**src/rtl/ext_regfile.sv**
```systemverilog
// ext_regfile: DEPTH x WIDTH register file with RISC-V load-extend write path; define EXT_REGFILE_BYPASS_EN for write-to-read forwarding
module ext_regfile #(
    parameter int WIDTH    = 32,
    parameter int DEPTH    = 32,
    parameter int ADDR_W   = $clog2(DEPTH),
    parameter int ZERO_REG = 1
) (
    input  logic              clk,
    input  logic              rst,
    input  logic              we,
    input  logic [ADDR_W-1:0] waddr,
    input  logic [WIDTH-1:0]  wdata,
    input  logic [2:0]        wmode,
    input  logic [1:0]        wbyte_off,
    input  logic [ADDR_W-1:0] raddr1,
    output logic [WIDTH-1:0]  rdata1,
    input  logic [ADDR_W-1:0] raddr2,
    output logic [WIDTH-1:0]  rdata2
);
    logic [WIDTH-1:0] mem_q [DEPTH];
    logic [WIDTH-1:0] mem_d [DEPTH];
    logic [WIDTH-1:0] ext;
    logic [7:0]       b;
    logic [15:0]      h;
    logic             wok, rok1, rok2, fwd1, fwd2;
    // lane select and sign/zero extension of the write data; undefined modes fall through to LW
    always_comb begin
        b   = wdata[8*wbyte_off +: 8];
        h   = wdata[16*wbyte_off[1] +: 16];
        ext = wmode == 3'b000 ? {{(WIDTH-8){b[7]}}, b} :
              wmode == 3'b001 ? {{(WIDTH-16){h[15]}}, h} :
              wmode == 3'b100 ? {{(WIDTH-8){1'b0}}, b} :
              wmode == 3'b101 ? {{(WIDTH-16){1'b0}}, h} :
                                WIDTH'(wdata[31:0]);
    end
    // only the addressed, writable entry takes the extended value
    always_comb begin
        for (int i = 0; i < DEPTH; i++) mem_d[i] = (we && wok && int'(waddr) == i) ? ext : mem_q[i];
    end
    // storage with synchronous clear; reset wins over a coincident write
    always_ff @(posedge clk) begin
        if (rst) begin
            for (int i = 0; i < DEPTH; i++) mem_q[i] <= '0;
        end else begin
            mem_q <= mem_d;
        end
    end
    // out-of-range and hardwired-zero addresses are never written and read as 0
    always_comb begin
        wok  = int'(waddr) < DEPTH && !(ZERO_REG != 0 && waddr == '0);
        rok1 = int'(raddr1) < DEPTH && !(ZERO_REG != 0 && raddr1 == '0);
        rok2 = int'(raddr2) < DEPTH && !(ZERO_REG != 0 && raddr2 == '0);
`ifdef EXT_REGFILE_BYPASS_EN
        fwd1 = we && !rst && wok && raddr1 == waddr;
        fwd2 = we && !rst && wok && raddr2 == waddr;
`else
        fwd1 = 1'b0;
        fwd2 = 1'b0;
`endif
        rdata1 = fwd1 ? ext : rok1 ? mem_q[raddr1] : '0;
        rdata2 = fwd2 ? ext : rok2 ? mem_q[raddr2] : '0;
    end
endmodule
```
**config.mk**
```make
export PLATFORM = asap7
export DESIGN_NAME = ext_regfile
export DESIGN_NICKNAME = d
export VERILOG_FILES = /design/src/rtl/ext_regfile.sv
export SDC_FILE = /design/constraint.sdc
export NUM_CORES = 2
export LEC_CHECK = 0
export BUFFER_PORTS_ARGS = -buffer_cell BUFx2_ASAP7_75t_R
export CAP_MARGIN = 20
export CORE_MARGIN = 1.5
export CORE_UTILIZATION = 60
export CORNER = BC
export DETAILED_ROUTE_END_ITERATION = 8
export GPL_TIMING_DRIVEN = 1
export HOLD_SLACK_MARGIN = 12.0
export PLACE_DENSITY = 0.79
export SLEW_MARGIN = 15
export SYNTH_ARGS = -nofsm -noshare
export SYNTH_HDL_FRONTEND = slang
export SYNTH_SLANG_ARGS = --single-unit
```
**constraint.sdc**
```tcl
# times in ps, capacitances in fF
create_clock -name clk -period 300 [get_ports clk]
set_input_delay 15 -clock clk [delete_from_list [all_inputs] [get_ports clk]]
set_output_delay 15 -clock clk [all_outputs]
set_load 5 [all_outputs]
```
# Yosys cells after proc, flatten, opt, wreduce, memory -nomap -nowiden

Cells that the tools add are included.

Register bits: 1,024
Latch bits: 0
Bits in writable memories: 0
ROM bits: 0
Memories kept: 0

Add/subtract/negate cells: 0
$mul: 0
Div/mod/pow operators: 0
Magnitude comparators: 2
Equal/unequal tests: 34
Shifts and indexed selects: 2
Multiplexer cells: 12
Bitwise operators: 2
Reduce and logical (&&, ||, !) cells: 39

Operators by type and width:

| kind               | count |
|---|---|
| $bmux 32 s5        | 2 |
| $mux 32            | 10 |
| $eq 5x5->1 const B | 16 |
| $eq 5x4->1 const B | 8 |
| $logic_and 1x1->1  | 33 |
| $shiftx 32x6->16   | 1 |
| $shiftx 32x6->8    | 1 |
| $eq 5x3->1 const B | 4 |
| $logic_not 5->1    | 4 |
| $ge 6x6->1 const B | 2 |
| $not 5->6          | 2 |
| $eq 5x2->1 const B | 2 |
| $eq 3x3->1 const B | 2 |
| $eq 5x1->1 const B | 1 |
| $eq 3x1->1 const B | 1 |
| $logic_not 3->1    | 1 |
| $logic_not 1->1    | 1 |

# Logic depth before layout (Yosys ltp)

Depth in word-level cells: 5
Depth in mapped cells: 10
Depth with buffers taken out: 6

# Worst setup path after synthesis

No wires, ideal clock.

Kind: input to output
From: input port raddr1[0]
To: output port rdata1[30]
Arrival time: 202.2 ps
Required time: 285.0 ps
Setup slack: 82.8 ps
Stages on the path: 8
Path buffers: 4
Cells stage by stage: BUFx2 > BUFx4f > BUFx2 > BUFx2 > OA211x2 > OR3x1 > AO33x2 > OR3x1

Longest elaborated chain between the ends: 5
Elaborated cells between the ends (all ways): 6
Classes of those cells: mux: 4; bitwise: 1; reduce/logical: 1

Ends and longest elaborated chain:

| item                                       | line | RTL |
|---|---|---|
| start: declaration                         | 15   | `input logic [ADDR_W-1:0] raddr1,` |
| $not 5->6 (implied by the code)            | 60   | `rdata1 = fwd1 ? ext : rok1 ? mem_q[raddr1] : '0;` |
| $bmux 32 s5                                | 60   |  |
| $mux 32 (implied by the code) (2 in a row) | 60   |  |
| $mux 32 *                                  | 60   |  |
| end: declaration                           | 16   | `output logic [WIDTH-1:0] rdata1,` |

Mark *: on every way between the ends. The rest lies on a longest branch, timed or not. The select of a mux whose other input is x is not followed.

# Worst setup path in the final report

From: input port raddr1[1]
To: output port rdata1[16]

The elaborated chain is that of the path after synthesis.

==> impl_results.md <==
* Diodes inserted at 0
* Routed via count at 73755
* First-pass GRT wire length at 38000 um
* Placed inst area at 876 sq um
* Cell row count at 141
* Final setup margin at 0.700 ps
* H-Tree Depth at 2
* Largest net degree at the start of global routing at 130
* Clk root buf: BUFx8
* Final Util at 62.8%
* Core area at 0.00146 sq mm
* Crit Path Max Fanout at 60
* Commonest non-fill, non-tap cell in the layout: OA211x2
* Worst setup EP type: output pin
* Final min period at 299 ps
* Vias in the first global route at 61825
* Required time of the worst setup path at 285 ps
* Hold Crit Class: input port to flip-flop
* Maximum vdd drop at 0.0109 V
* Worst Tran Pin Value at 233 ps
* Post-synth net total at 7331
* Total GRT Usage at 17.8%
* Power density over the cells at 12400 mW/mm^2
* Post-DP HPWL at 17000 um
* Sequential area share after synthesis at 33.0%
* Slew headroom at 27.1%
* Fill cells at 7270
* Die width at 41.3 um
* Final setup viols at 0
* Worst Clk Skew at 0 ps
* Vias per Instance at 9.78
* Worst endpoint data arrival time at 284 ps
* Synthesized area at 878 sq um
* Initial Util at 60.3%
* Per-cell routed wire length at 3.54 um
* Pins Over Slew Limit at 0
* Max reg flops at 992
* Die Y at 41.3 um
* Final hold viol count at 0
* Tcrit/Tclk final at 99.8%
* Max Root-Sink Buffers at 3
* M3 wire len at 12200 um
* Layout area overhead at 4.06%
* Leakage power total at 654 nW
* Library cells used by synthesis at 33
* CTS tree: done
* Yosys warns at 1
* Final setup TNS at 0 ps
* Nets at 7205
* Routed wl M4 at 5670 um
* DR pass1 iterations at 5
* RSZ-0062 raised after global routing: true
* Gr ovfl total at 0
* Max Clock Freq at 3340 MHz
* Max Used Layer: M6
* Max_cap viols at 0
* Die area at 0.00170 sq mm
* Crit Path Category: input port to output pin
* DRT antenna net count at 0
* Top flop regs: mem_q: 992 flops
* Clock sink count at 992
* Number of placed I/O pins at 119
* Clock transition at the registers of the reported paths at 21 ps
* Placer congestion estimate at 0.628
* Initial DRC count at 2438
* Share of post-route cells with drive strength above 1 at 41.9%
* Wl on M2 at 7650 um
* Cells after Synth at 7276
* Multi-input gate area at 509 sq um
* Status: finished clean
* Residual DRC at 0
* Worst-Skew Late Latency at 83 ps
* TritonCTS Buffers at 51
* Fin Hold WS at 19.6 ps
* Dpl ws at 16.8 ps
* #FFs+latches synth at 992
* Largest Register: mem_q
* Design Area, Final at 913 sq um
* Final WL at 26700 um
* Commonest non-fill, non-tap cells in the layout: OA211x2 (1619), NAND2x1 (1415), DFFHQNx1 (992), AO21x1 (609), INVx1 (383)
* Mean Syn Cell Area at 0.121 sq um
* Reg area at 289 sq um
* I/O Buffers at 118
* CP Launch Type: input port
==> metal layers <==
layer	vias to the layer above	track usage [%]
M5	32	4.43
M4	826	7.54
M3	8314	34.6
M7	-	0
M1	25403	-
M2	39180	41.0
M6	0	0
==> worst max-delay path, cell delays in order <==
cell and delay [ps]:
BUFx4 24, BUFx6f 25, OA211x2 66, OR3x1 22, AO33x2 31, OR3x1 24
BUFx3 19
==> final cells by class <==
type	count	area share, %
clock inverters	12	0.105
inverters	391	1.90
well taps	353	1.13
clock buffers	81	2.48
multi-input cells	5049	55.7
flip-flops and latches	992	31.7
repair buffers	665	7.04
==> kinds of logic (layout without fill, tap and decap cells) <==
kind of cell | Yosys count | after routing | share of synthesized area (%)
flip-flops | 992 | 992 | 33.0
buffers and inverters | 1235 | 1149 | 9.27
AO/OA/AOI/OAI | 2621 | 2621 | 33.5
AND/OR/NAND/NOR | 2428 | 2428 | 24.3
==> through the flow <==
stage,power [mW],cells
2_1_floorplan,7.01,7276
3_3_place_gp,7.35,7287
3_5_place_dp,7.36,7287
4_1_cts,11.2,7513
5_1_grt,11.5,7543
6_report,11.3,7543
==> synthesized netlist by cell type <==
| cell | count | area share (%) |
|---|---|---|
| AOI211x1 | 64 | 1.3 |
| AO221x1 | 16 | 0.27 |
| AND3x1 | 93 | 0.93 |
| OA211x2 | 1619 | 22 |
| AND4x1 | 4 | 0.047 |
| NAND2x1 | 1431 | 14 |
| AO33x2 | 27 | 0.45 |
| OR4x1 | 43 | 0.50 |
| INVx3 | 1 | 0.0083 |
| AOI221x1 | 4 | 0.093 |
| INVx2 | 2 | 0.013 |
| AO21x2 | 1 | 0.012 |
| AO221x2 | 1 | 0.018 |
| AO22x1 | 8 | 0.12 |
| AND2x2 | 341 | 3.4 |
| OAI21x1 | 10 | 0.13 |
| OAI22x1 | 7 | 0.12 |
| NAND2x2 | 2 | 0.033 |
| OR3x1 | 324 | 3.2 |
| AO32x1 | 3 | 0.040 |
| NOR2x1 | 117 | 1.2 |
| BUFx2 | 793 | 6.6 |
| AOI22x1 | 51 | 0.85 |
| BUFx6f | 32 | 0.53 |
| BUFx3 | 17 | 0.17 |
| OA221x2 | 7 | 0.19 |
| OR2x2 | 73 | 0.73 |
| AO21x1 | 610 | 6.1 |
| DFFHQNx1 | 992 | 33 |
| OA21x2 | 129 | 1.5 |
| BUFx4f | 2 | 0.027 |
| AOI21x1 | 64 | 0.85 |
| INVx1 | 388 | 1.9 |
==> what timing repair did <==
action,CTS,global route
setup buffers,53,30
gates resized for setup,29,33
endpoints found under the hold margin,703,0
gates cloned,0,0
setup endpoints to repair,23,38
hold buffers,80,0
pin swaps,0,15
==> where the power goes <==
group | switching (mW) | total, mW | internal (mW)
sequential | 0.0617 | 5.13 | 5.07
clock | 1.87 | 4.03 | 2.17
combinational | 1.23 | 2.15 | 0.918
==> worst paths after layout <==
kind                   start    endpoint  slack (ps)  cells past startpoint
setup / recovery   raddr1[1]  rdata1[16]         0.7                      7
hold reg to reg   mem_q[520]  mem_q[520]          57                      2
hold / removal     wdata[11]  mem_q[267]          20                      4
setup reg to reg  mem_q[842]  mem_q[842]         191                      4
Power figures use the tool's default switching activity.
